Note: the PDK is modified. The flow below ran on ASAP7 with modified .lib files, in which the cells' delays, pin capacitances and power were randomly rescaled. The results are therefore not those of the original ASAP7. The other PDK files (.lef, .gds, wire RC) are unchanged.

File: config.mk
export PLATFORM = asap7
export DESIGN_NAME = fetch_unit
export DESIGN_NICKNAME = d
export VERILOG_FILES = /design/src/rtl/fetch_unit.sv
export SDC_FILE = /design/constraint.sdc
export NUM_CORES = 2
export LEC_CHECK = 0
export BC_NLDM_LIB_FILES = /design/modified/asap7sc7p5t_AO_RVT_FF_nldm_211120.lib /design/modified/asap7sc7p5t_INVBUF_RVT_FF_nldm_220122.lib /design/modified/asap7sc7p5t_OA_RVT_FF_nldm_211120.lib /design/modified/asap7sc7p5t_SIMPLE_RVT_FF_nldm_211120.lib /design/modified/asap7sc7p5t_SEQ_RVT_FF_nldm_220123.lib
export BUFFER_PORTS_ARGS = -buffer_cell BUFx2_ASAP7_75t_R
export CAP_MARGIN = 20
export CORE_MARGIN = 2
export CORE_UTILIZATION = 50
export CORNER = BC
export DETAILED_ROUTE_END_ITERATION = 7
export PLACE_DENSITY = 0.68
export SYNTH_ARGS = -nofsm -noshare
export SYNTH_HDL_FRONTEND = slang
export SYNTH_SLANG_ARGS = --single-unit
File: constraint.sdc
# times in ps, capacitances in fF
create_clock -name clk -period 530 [get_ports clk]
set_clock_uncertainty 10 [all_clocks]
set_input_delay 79.5 -clock clk [delete_from_list [all_inputs] [get_ports clk]]
set_output_delay 79.5 -clock clk [all_outputs]
set_load 5 [all_outputs]
File: src/rtl/fetch_unit.sv
// Instruction-side datapath for the CPU: program memory, PC and IR, driven by
// the controller's LoadIR/IncPC/LoadPC/SelPC strobes.
module fetch_unit #(
  parameter int PC_W    = 8,
  parameter int INSTR_W = 8
) (
  input  logic               clk,
  input  logic               reset,
  input  logic               LoadIR,
  input  logic               IncPC,
  input  logic               LoadPC,
  input  logic               SelPC,
  input  logic [PC_W-1:0]    ext_addr,
  input  logic               prog_we,
  input  logic [PC_W-1:0]    prog_addr,
  input  logic [INSTR_W-1:0] prog_data,
  output logic [3:0]         Opcode,
  output logic [INSTR_W-5:0] imm,
  output logic [PC_W-1:0]    pc,
  output logic               ir_valid,
  output logic               pc_wrapped,
  output logic [1:0]         dbg_state
);

  localparam int DEPTH = 1 << PC_W;

  typedef enum logic [1:0] {
    ST_RESET  = 2'd0,
    ST_IDLE   = 2'd1,
    ST_LOADED = 2'd2
  } state_e;

  state_e             state;
  state_e             state_next;
  logic [INSTR_W-1:0] ir;
  logic [INSTR_W-1:0] mem [DEPTH];
  logic [PC_W-1:0]    imm_ext;

  // Strobes are single-cycle commands with no handshake: each one acts at the
  // edge where it is sampled high, and LoadPC overrides IncPC.

  always_ff @(posedge clk) begin
    if (!reset) state <= ST_RESET;
    else        state <= state_next;
  end

  always_comb begin
    state_next = state;
    case (state)
      ST_RESET:  state_next = LoadIR ? ST_LOADED : ST_IDLE;
      ST_IDLE:   if (LoadIR) state_next = ST_LOADED;
      ST_LOADED: state_next = ST_LOADED;
      default:   state_next = ST_RESET;
    endcase
  end

  assign ir_valid  = (state == ST_LOADED);
  assign dbg_state = state;

  // Program port is locked out during reset; memory itself is never cleared.
  always_ff @(posedge clk) begin
    if (reset && prog_we) mem[prog_addr] <= prog_data;
  end

  assign imm_ext = PC_W'(ir[INSTR_W-5:0]);

  always_ff @(posedge clk) begin
    if (!reset) begin
      ir         <= '0;
      pc         <= '0;
      pc_wrapped <= 1'b0;
    end else begin
      // mem read sees the pre-edge contents, so a same-edge write is not seen.
      if (LoadIR) ir <= mem[pc];
      if (LoadPC) begin
        pc <= SelPC ? ext_addr : imm_ext;
      end else if (IncPC) begin
        pc <= pc + PC_W'(1);
        if (&pc) pc_wrapped <= 1'b1;
      end
    end
  end

  assign Opcode = ir[INSTR_W-1 -: 4];
  assign imm    = ir[INSTR_W-5:0];

endmodule

File: asap7_excerpts/config.mk
# Excerpt of asap7/config.mk
# A value set with ?= is a default, which the design's own settings replace.
export DONT_USE_CELLS          = *x1p*_ASAP7* *xp*_ASAP7*
export DONT_USE_CELLS          += SDF* ICG*
export IO_PLACER_H             ?= M4
export IO_PLACER_V             ?= M5
export MIN_ROUTING_LAYER       ?= M2
export MIN_CLK_ROUTING_LAYER   ?= M4
export MAX_ROUTING_LAYER       ?= M7
File: asap7_excerpts/tech.lef
# Excerpt of asap7/lef/asap7_tech_1x_201209.lef
LAYER M2
  TYPE ROUTING ;
  DIRECTION HORIZONTAL ;
  WIDTH 0.018 ;
  PITCH 0.045 0.036 ;
END M2
LAYER M3
  TYPE ROUTING ;
  DIRECTION VERTICAL ;
  PITCH 0.036 ;
  WIDTH 0.018 ;
END M3
LAYER M4
  TYPE ROUTING ;
  DIRECTION HORIZONTAL ;
  PITCH 0.048 ;
  WIDTH 0.024 ;
END M4
LAYER M5
  TYPE ROUTING ;
  DIRECTION VERTICAL ;
  PITCH 0.048 ;
  WIDTH 0.024 ;
END M5
LAYER M6
  TYPE ROUTING ;
  DIRECTION HORIZONTAL ;
  PITCH 0.064 ;
  WIDTH 0.032 ;
END M6
LAYER M7
  TYPE ROUTING ;
  DIRECTION VERTICAL ;
  PITCH 0.064 ;
  WIDTH 0.032 ;
  TYPE ROUTING ;
  DIRECTION VERTICAL ;
END M7
# Excerpt of asap7/lef/asap7sc7p5t_28_R_1x_220121a.lef
SITE asap7sc7p5t
  CLASS CORE ;
  SIZE 0.054 BY 0.270 ;
END asap7sc7p5t
File: asap7_excerpts/setRC.tcl
# Excerpt of asap7/setRC.tcl
# kohm/um and fF/um, for estimates until the routed wires are extracted.
set_layer_rc -layer M2 -resistance 4.62311E-02 -capacitance 1.84542E-01
set_layer_rc -layer M3 -resistance 3.63251E-02 -capacitance 1.53955E-01
set_layer_rc -layer M4 -resistance 2.03083E-02 -capacitance 1.89434E-01
set_layer_rc -layer M5 -resistance 1.93005E-02 -capacitance 1.71593E-01
set_layer_rc -layer M6 -resistance 1.18619E-02 -capacitance 1.76146E-01
set_layer_rc -layer M7 -resistance 1.25311E-02 -capacitance 1.47030E-01
set_wire_rc -signal -resistance 3.23151E-02 -capacitance 1.73323E-01
set_wire_rc -clock -resistance 5.13971E-02 -capacitance 1.44549E-01
File: asap7_excerpts/modified/cells.lib
/* modified .lib: these are not the original PDK's values */
/* An excerpt, not the whole library; the values are the modified ones that the flow read. Cells:
   for some kinds of gate, the type with the most total area after synthesis. Some cells of the
   worst setup path after synthesis are included. Delay tables are given for some arcs of that path,
   cut to the rows and columns near its slews and loads. Of an arc's conditions, only those that set
   its delay on the path are kept. Further tables are examples, with their first few index points
   only. Units and nominal conditions, the same in each file, are given once. Everything else is
   left out. */
/* /design/modified/asap7sc7p5t_AO_RVT_FF_nldm_211120.lib (modified) */
library (asap7sc7p5t_AO_RVT_FF_nldm_211120) {
  delay_model : table_lookup;
  capacitive_load_unit (1,ff);
  leakage_power_unit : "1pW";
  time_unit : "1ps";
  voltage_unit : "1V";
  input_threshold_pct_fall : 50;
  input_threshold_pct_rise : 50;
  nom_voltage : 0.77;
  output_threshold_pct_fall : 50;
  output_threshold_pct_rise : 50;
  slew_lower_threshold_pct_fall : 10;
  slew_lower_threshold_pct_rise : 10;
  slew_upper_threshold_pct_fall : 90;
  slew_upper_threshold_pct_rise : 90;
  lu_table_template (delay_template_7x7_x1) {
    variable_1 : input_net_transition;
    variable_2 : total_output_net_capacitance;
  }
  power_lut_template (power_template_7x7_x1) {
    variable_1 : input_transition_time;
    variable_2 : total_output_net_capacitance;
  }
  cell (AO21x1_ASAP7_75t_R) {
    area : 0.08748;
    leakage_power () {
      value : 51.6695;
    }
    pin (Y) {
      direction : output;
      function : "(A1 * A2) + (B)";
      timing () {
        related_pin : "A1";
        timing_sense : positive_unate;
        timing_type : combinational;
        cell_fall (delay_template_7x7_x1) {
          index_1 ("10, 20");
          index_2 ("0.72, 1.44, 2.88");
          values ( \
            "15.4346, 17.5737, 21.2858", \
            "18.2534, 20.41, 24.1291" \
          );
        }
      }
      internal_power () {
        related_pin : "B";
        when : "(!A1 * !A2)";
        rise_power (power_template_7x7_x1) {
          index_1 ("5, 10, 20");
          index_2 ("0.72, 1.44, 2.88");
          values ( \
            "0.165669, 0.173463, 0.180222", \
            "0.157714, 0.164127, 0.171123", \
            "0.153056, 0.15887, 0.166258" \
          );
        }
      }
    }
    pin (A1) {
      direction : input;
      capacitance : 0.551807;
    }
    pin (A2) {
      direction : input;
      capacitance : 0.564414;
    }
    pin (B) {
      direction : input;
      capacitance : 0.564672;
    }
  }
}
/* /design/modified/asap7sc7p5t_INVBUF_RVT_FF_nldm_220122.lib (modified) */
library (asap7sc7p5t_INVBUF_RVT_FF_nldm_211120) {
  lu_table_template (delay_template_7x7_x1) {
    variable_1 : input_net_transition;
    variable_2 : total_output_net_capacitance;
  }
  cell (BUFx12f_ASAP7_75t_R) {
    area : 0.26244;
    pin (Y) {
      direction : output;
      function : "A";
      timing () {
        related_pin : "A";
        timing_sense : positive_unate;
        timing_type : combinational;
        cell_fall (delay_template_7x7_x1) {
          index_1 ("20, 40");
          index_2 ("5.76, 11.52, 23.04");
          values ( \
            "23.6106, 26.077, 30.2127", \
            "29.714, 32.3068, 36.5795" \
          );
        }
      }
    }
    pin (A) {
      direction : input;
      capacitance : 2.91396;
    }
  }
  cell (BUFx2_ASAP7_75t_R) {
    area : 0.0729;
    leakage_power () {
      value : 52.1872;
    }
    pin (Y) {
      direction : output;
      function : "A";
      timing () {
        related_pin : "A";
        timing_sense : positive_unate;
        timing_type : combinational;
        cell_fall (delay_template_7x7_x1) {
          index_1 ("10, 20, 40");
          index_2 ("2.88, 5.76, 11.52");
          values ( \
            "24.1431, 29.4438, 39.1597", \
            "28.5312, 33.8356, 43.4924", \
            "35.3686, 40.854, 50.6376" \
          );
        }
      }
    }
    pin (A) {
      direction : input;
      capacitance : 0.646287;
    }
  }
  cell (BUFx6f_ASAP7_75t_R) {
    area : 0.1458;
    pin (Y) {
      direction : output;
      function : "A";
      timing () {
        related_pin : "A";
        timing_sense : positive_unate;
        timing_type : combinational;
        cell_fall (delay_template_7x7_x1) {
          index_1 ("10, 20, 40, 80");
          index_2 ("5.76, 11.52, 23.04");
          values ( \
            "20.9777, 24.843, 31.6359", \
            "25.3186, 29.113, 35.9022", \
            "31.626, 35.5964, 42.532", \
            "40.5066, 44.7766, 51.9548" \
          );
        }
      }
    }
    pin (A) {
      direction : input;
      capacitance : 1.49314;
    }
  }
  cell (INVx1_ASAP7_75t_R) {
    area : 0.04374;
    leakage_power () {
      value : 36.204;
    }
    pin (Y) {
      direction : output;
      function : "!A";
      timing () {
        related_pin : "A";
        timing_sense : negative_unate;
        timing_type : combinational;
        cell_rise (delay_template_7x7_x1) {
          index_1 ("5, 10");
          index_2 ("0.72, 1.44");
          values ( \
            "4.47881, 6.18182", \
            "5.75337, 7.632" \
          );
        }
      }
    }
    pin (A) {
      direction : input;
      capacitance : 0.526461;
    }
  }
}
/* /design/modified/asap7sc7p5t_OA_RVT_FF_nldm_211120.lib (modified) */
library (asap7sc7p5t_OA_RVT_FF_nldm_211120) {
  lu_table_template (delay_template_7x7_x1) {
    variable_1 : input_net_transition;
    variable_2 : total_output_net_capacitance;
  }
  cell (OA211x2_ASAP7_75t_R) {
    area : 0.11664;
    leakage_power () {
      value : 80.2051;
    }
    pin (Y) {
      direction : output;
      function : "(A1 * B * C) + (A2 * B * C)";
      timing () {
        related_pin : "C";
        timing_sense : positive_unate;
        timing_type : combinational;
        when : "(A1 * A2 * B)";
        cell_fall (delay_template_7x7_x1) {
          index_1 ("10, 20, 40");
          index_2 ("1.44, 2.88");
          values ( \
            "38.4186, 42.3283", \
            "42.8147, 46.731", \
            "52.3216, 56.2406" \
          );
        }
      }
    }
    pin (A1) {
      direction : input;
      capacitance : 0.508696;
    }
    pin (A2) {
      direction : input;
      capacitance : 0.536194;
    }
    pin (B) {
      direction : input;
      capacitance : 0.410796;
    }
    pin (C) {
      direction : input;
      capacitance : 0.420425;
    }
  }
}
/* /design/modified/asap7sc7p5t_SIMPLE_RVT_FF_nldm_211120.lib (modified) */
library (asap7sc7p5t_SIMPLE_RVT_FF_nldm_250407) {
  lu_table_template (delay_template_7x7) {
    variable_1 : input_net_transition;
    variable_2 : total_output_net_capacitance;
  }
  power_lut_template (power_template_7x7) {
    variable_1 : input_transition_time;
    variable_2 : total_output_net_capacitance;
  }
  cell (AND3x1_ASAP7_75t_R) {
    area : 0.08748;
    cell_leakage_power : 71.5754;
    leakage_power () {
      value : 71.5754;
    }
    pin (Y) {
      direction : output;
      function : "(A * B * C)";
      timing () {
        related_pin : "A";
        timing_sense : positive_unate;
        timing_type : combinational;
        cell_rise (delay_template_7x7) {
          index_1 ("5, 10, 20");
          index_2 ("0.72, 1.44");
          values ( \
            "24.3723, 28.3334", \
            "26.3153, 30.2544", \
            "30.1668, 34.1266" \
          );
        }
      }
    }
    pin (A) {
      direction : input;
      capacitance : 0.56839;
    }
    pin (B) {
      direction : input;
      capacitance : 0.532829;
    }
    pin (C) {
      direction : input;
      capacitance : 0.561513;
    }
  }
  cell (NAND2x1_ASAP7_75t_R) {
    area : 0.08748;
    cell_leakage_power : 73.753;
    leakage_power () {
      value : 73.753;
    }
    pin (Y) {
      direction : output;
      function : "(!A) + (!B)";
      timing () {
        related_pin : "A";
        timing_sense : negative_unate;
        timing_type : combinational;
        cell_rise (delay_template_7x7) {
          index_1 ("5, 10");
          index_2 ("0.72, 1.44");
          values ( \
            "12.3304, 15.5139", \
            "14.9364, 18.139" \
          );
        }
      }
    }
    pin (A) {
      direction : input;
      capacitance : 1.00345;
    }
    pin (B) {
      direction : input;
      capacitance : 1.00491;
    }
  }
  cell (NOR2x1_ASAP7_75t_R) {
    area : 0.08748;
    cell_leakage_power : 39.4507;
    leakage_power () {
      value : 39.4507;
    }
    pin (Y) {
      direction : output;
      function : "(!A * !B)";
      timing () {
        related_pin : "A";
        timing_sense : negative_unate;
        timing_type : combinational;
        cell_rise (delay_template_7x7) {
          index_1 ("5, 10, 20");
          index_2 ("0.72, 1.44");
          values ( \
            "6.93307, 8.86336", \
            "8.1784, 10.1703", \
            "9.78279, 12.1577" \
          );
        }
      }
      internal_power () {
        related_pin : "B";
        rise_power (power_template_7x7) {
          index_1 ("5, 10");
          index_2 ("0.72, 1.44");
          values ( \
            "0.833371, 0.85263", \
            "0.811958, 0.82793" \
          );
        }
      }
    }
    pin (A) {
      direction : input;
      capacitance : 1.08944;
    }
    pin (B) {
      direction : input;
      capacitance : 1.10419;
    }
  }
  cell (OR3x1_ASAP7_75t_R) {
    area : 0.08748;
    cell_leakage_power : 59.7015;
    leakage_power () {
      value : 59.7015;
    }
    pin (Y) {
      direction : output;
      function : "(A) + (B) + (C)";
    }
    pin (A) {
      direction : input;
      capacitance : 0.751749;
    }
    pin (B) {
      direction : input;
      capacitance : 0.705165;
    }
    pin (C) {
      direction : input;
      capacitance : 0.743208;
    }
  }
  cell (OR5x1_ASAP7_75t_R) {
    area : 0.11664;
    pin (Y) {
      direction : output;
      function : "(A) + (B) + (C) + (D) + (E)";
      timing () {
        related_pin : "D";
        timing_sense : positive_unate;
        timing_type : combinational;
        cell_fall (delay_template_7x7) {
          index_1 ("10, 20, 40");
          index_2 ("0.72, 1.44");
          values ( \
            "38.9775, 42.853", \
            "40.9946, 44.8699", \
            "44.3984, 48.3089" \
          );
        }
      }
    }
    pin (A) {
      direction : input;
      capacitance : 0.652441;
    }
    pin (B) {
      direction : input;
      capacitance : 0.60085;
    }
    pin (C) {
      direction : input;
      capacitance : 0.598545;
    }
    pin (D) {
      direction : input;
      capacitance : 0.599012;
    }
    pin (E) {
      direction : input;
      capacitance : 0.645896;
    }
  }
  cell (XNOR2x2_ASAP7_75t_R) {
    area : 0.16038;
    cell_leakage_power : 146.647;
    leakage_power () {
      value : 146.647;
    }
    pin (Y) {
      direction : output;
      function : "(A * B) + (!A * !B)";
      timing () {
        related_pin : "A";
        timing_sense : non_unate;
        timing_type : combinational;
        cell_rise (delay_template_7x7) {
          index_1 ("5, 10");
          index_2 ("1.44, 2.88, 5.76");
          values ( \
            "25.7118, 28.5233, 33.5711", \
            "27.1445, 29.9627, 35.0054" \
          );
        }
      }
    }
    pin (A) {
      direction : input;
      capacitance : 1.03895;
    }
    pin (B) {
      direction : input;
      capacitance : 0.973766;
    }
  }
}
/* /design/modified/asap7sc7p5t_SEQ_RVT_FF_nldm_220123.lib (modified) */
library (asap7sc7p5t_SEQ_RVT_FF_nldm_220123) {
  lu_table_template (delay_template_7x7) {
    variable_1 : input_net_transition;
    variable_2 : total_output_net_capacitance;
  }
  power_lut_template (passive_power_template_7x1) {
    variable_1 : input_transition_time;
  }
  cell (DFFHQNx1_ASAP7_75t_R) {
    area : 0.2916;
    leakage_power () {
      value : 123.572;
    }
    pin (QN) {
      direction : output;
      function : "IQN";
      timing () {
        related_pin : "CLK";
        timing_sense : non_unate;
        timing_type : rising_edge;
        cell_fall (delay_template_7x7) {
          index_1 ("5, 10, 20");
          index_2 ("1.44, 2.88");
          values ( \
            "48.673, 56.5291", \
            "50.7513, 58.6092", \
            "54.445, 62.2947" \
          );
        }
      }
    }
    pin (CLK) {
      direction : input;
      capacitance : 0.50635;
      internal_power () {
        when : "(!D * !QN)";
        fall_power (passive_power_template_7x1) {
          index_1 ("5, 10");
          values ( \
            "0.905123, 0.897817" \
          );
        }
      }
    }
    pin (D) {
      direction : input;
      capacitance : 0.602709;
    }
    ff (IQN,IQNN) {
      clocked_on : "CLK";
      next_state : "!D";
    }
  }
}
(results with the modified .lib)
==> Cells and area after synthesis, for the excerpt's cell types <==
{ "synth_cells_by_type": {"columns": ["cell", "n", "total_area_um2"], "rows": [
  ["DFFHQNx1", 2067, 602.737],
  ["AO21x1", 2118, 185.283],
  ["NOR2x1", 1942, 169.886],
  ["OA211x2", 979, 114.191],
  ["NAND2x1", 1172, 102.527],
  ["BUFx2", 892, 65.027],
  ["INVx1", 980, 42.865],
  ["AND3x1", 235, 20.558],
  ["OR3x1", 131, 11.460],
  ["OR5x1", 68, 7.932],
  ["BUFx6f", 7, 1.021],
  ["XNOR2x2", 2, 0.321],
  ["BUFx12f", 1, 0.262],
  ["other types (19)", 579, 59.938],
  ["all cells", 11173, 1384.006]
]} }

==> Slew, load and delay along the worst setup path after synthesis <==
Ideal clock, no wire load.
{ "synth_launch": {"path_type": "reg-to-reg", "launch_clock_arrival_ps": 0.0} }
{ "synth_arcs": {"columns": ["cell", "arc", "edges", "in_slew_ps", "output_load_fF", "cell_delay_ps"], "rows": [
  ["DFFHQNx1", "CLK -> QN", "rise -> fall", 0.0, 2.27, 51.1],
  ["BUFx6f", "A -> Y", "fall -> fall", 29.4, 12.23, 32.6],
  ["BUFx12f", "A -> Y", "fall -> fall", 20.2, 11.06, 25.9],
  ["BUFx6f", "A -> Y", "fall -> fall", 13.2, 7.80, 23.7],
  ["BUFx2", "A -> Y", "fall -> fall", 14.2, 7.98, 35.0],
  ["OA211x2", "A2 -> Y", "fall -> fall", 31.8, 0.60, 37.9],
  ["OR5x1", "D -> Y", "fall -> fall", 12.2, 0.54, 38.5],
  ["AO21x1", "A1 -> Y", "fall -> fall", 12.7, 0.40, 15.3],
  ["OA211x2", "B -> Y", "fall -> fall", 6.3, 0.39, 32.0],
  ["AO32x1", "B2 -> Y", "fall -> fall", 11.5, 0.71, 22.3],
  ["OR4x1", "B -> Y", "fall -> fall", 8.5, 0.41, 28.3],
  ["OA211x2", "C -> Y", "fall -> fall", 10.4, 0.60, 36.3]
]} }
{ "synth_capture": {"arrival_time_ps": 379.0, "t_required_ps": 504.5, "slack_ps": 125.5} }

(results with the modified .lib)
==> metrics <==
Port Buffer Count=50; Synth cell types=32; CTS Buf Count=98; Pre-Repair DR Iteration Count=5; max_cap viols=0; most frequent cells in the layout=2118 x AO21x1, 2062 x DFFHQNx1, 1941 x NOR2x1, 1171 x NAND2x1, 986 x INVx1; CP Data Required Time=632 ps; io pins=between 50 and 60; M3 WL=16800 um; synthesized area=1380 um^2; Fin. Hold Viols=0; min Tclk post-route=between 500 and 600 ps; outcome=complete, but fails checks; instance count of the mapped netlist=~11k; RSZ-0062 raised after global routing=no; relative slew slack=5.36%; Leak=between 0.7 and 0.8 uW; CTS tree=done; worst-case clock buffer depth=3; xor and xnor area share after synthesis=0.0232%; crit share post-route=101%; WP data arrival=~640 ps; maximum vdd drop=roughly 5700 uV; Initial Util=about half; Vias=about 97k; Setup CP Type=register to register; Reg clk slew, reported paths=~22 ps; Area Growth Syn to Fin=2.54%; Slowest Stage Delay on Critical Path=90 ps; post-synthesis compound-gate area fraction=23.4%; Cell Pwr Density=~10000 nW/um^2; H-tree depth=3; drt wl/cell=about 3.1 um; Slew @ Worst Pin=roughly 300 ps; pre-CTS setup slack=11.4 ps; CP max FO=90; Post-DP Area=between 1000 and 1500 um^2; Seq cells post-synth=2067; core area=between 2000 and 3000 um^2; GR Layer Usage M2=a little under a third; Post-Syn Nets=11.2k; worst hold path class=input pin to register; GR Util M3=25.5%; CP startpoint kind=register; via/cell ratio=8.54; warnings from Yosys=1; GP Congestion=0.601; global route overflow=0; Final Worst Setup Slack=-3.92 ps; DRC=0; WL M4=between 4000 and 5000 um; Root Driver=BUFx16f; failing checks=setup timing; Filler cells=approximately 13k; die area=3200 um^2; std cell rows=roughly 190; n_diodes=0; fin nets=between 10k and 15k; simple-gate portion of the synthesized area=roughly 25%; share of cells above drive strength 1=~17%; drt initial violations=~2.4k; Seq/Total Area, Yosys=between 40% and 50%; Worst setup EP type=register; final setup fails=1; commonest non-fill, non-tap cell in the layout=AO21x1; fin area=between 1000 and 1500 um^2; clk sinks=~2.1k; Clock Latency Late Sink=132 ps; CP max stage cell=DFFHQNx3; crit-path cells=BUFx6f -> BUFx6f -> NAND2x1 -> OA211x2 -> OR3x1 -> AO21x1 -> OA211x2 -> OA21x2 -> AO32x1 -> AO221x1; Top Usage Layer GRT=M2; largest net degree at the start of global routing=91; final HPWL from detailed placement=22600 um; die width=56.6 um; final hold slack=around 22 ps; Detail Route Antenna Nets=0; Max Slew Vio Count=0; GR Util M4=roughly 3.5%; first-pass GRT wire length=50600 um; vias in the first global route=81.6k; Post-Syn Area per Cell=0.124 um^2; GRT Overall Usage=between 10 and 15%; synthesized-area fraction occupied by adder cells=0%; M2 Wirelength=roughly 13000 um; final wirelength=approximately 35000 um; largest family of logic cells by synthesized area=simple AND/OR/NAND/NOR gates; Die Ht=56.6 um; Fmax=1.87 GHz
==> metrics by stage <==
stage	total power [uW]	TNS (ps)	cells	utilization (%)
2_1_floorplan	9940	0	11200	-
3_3_place_gp	10200	0	11100	49.5
3_5_place_dp	10200	0	11100	49.5
4_1_cts	14900	0	11300	51.5
5_1_grt	15100	0	11300	51.6
6_report	14900	-3.92	11300	51.6
==> sequential cells by signal, summed over array words and instances (netlist names) <==
register    flops
ir              8
pc_wrapped      1
mem          2048
dbg_state       2
pc              8
==> final cells by class <==
cell class                      instances  area, um^2  area share (%)
Clock buffer                          100        42.7            3.01
Clock inverter                         83        9.90           0.698
Inverter                              983        43.2            3.04
Multi-Input combinational cell       7149         665            46.9
Sequential cell                      2067         603            42.5
Tap cell                              584        17.0            1.20
Timing Repair Buffer                  366        38.1            2.68
==> worst paths after layout <==
path                                         endpoint  depth (start not counted)  slack, ps             startpoint
worst max-delay path               ir[3]$_SDFFE_PN0P_                         10         -4     pc[0]$_SDFFE_PN0P_
worst min-delay path               pc[1]$_SDFFE_PN0P_                          3         22                  SelPC
worst max register to register     ir[3]$_SDFFE_PN0P_                         10         -4     pc[0]$_SDFFE_PN0P_
worst min register to register  mem[241][3]$_DFFE_PP_                          2         42  mem[241][3]$_DFFE_PP_
==> power by group <==
part	switching (uW)	internal [uW]	leakage, uW	total (uW)
logic	876	1050	0.511	1930
registers	217	7800	0.219	8020
clock network	2180	2750	0.0336	4920
total	3270	11600	0.764	14900
==> cell usage after synthesis <==
cell type     n  share of area [%]
AO32x1        9              0.076
AND5x1        1             0.0084
OR4x1       106               0.78
AND3x1      235                1.5
OA21x2       80               0.59
AND2x2      176                1.1
BUFx12f       1              0.019
OA22x2        4              0.042
AO33x2       32               0.34
INVx2         2             0.0084
AO22x1        8              0.076
BUFx3        69               0.44
OR5x1        68               0.57
DFFHQNx1   2067                 44
AND4x1       10              0.074
OR2x2         8              0.051
NOR2x1     1942                 12
OA33x2       23               0.24
INVx1       980                3.1
INVx3         1             0.0053
OAI21x1      10              0.084
AO221x1      30               0.32
BUFx4f        5              0.042
AO21x1     2118                 13
AND2x4        3              0.032
NAND2x1    1172                7.4
XNOR2x2       2              0.023
OA211x2     979                8.3
OR3x1       131               0.83
AOI21x1       2              0.017
BUFx6f        7              0.074
BUFx2       892                4.7
==> cell families (layout without fill, tap and decap cells) <==
logic type | count (synthesis) | count (layout)
buffers and inverters | 1957 | 1532
and+or+nand+nor | 3852 | 3852
xor gates and xnor gates | 2 | 2
AOI/OAI and AO/OA | 3295 | 3295
DFF | 2067 | 2067
==> critical path: cells and delay by family, from the launching register on <==
kind / cells / cell delay, ps
compound gates: 6 / 160
buf+inv: 2 / 85
flops: 1 / 90
simple gates: 2 / 80
==> metal layers <==
metal	part of all wire [%]	up-vias
M7	0	-
M6	0.096	0
M5	2.1	21
M4	13	469
M3	47	6676
M2	37	53700
M1	-	36000
==> repair_timing <==
action	CTS	global route
hold buffers	48	0
endpoints found under the setup margin	0	4
endpoints found under the hold margin	254	0
setup buffers	0	6
gates resized for setup	0	1
(Power assumes the default switching activity.)
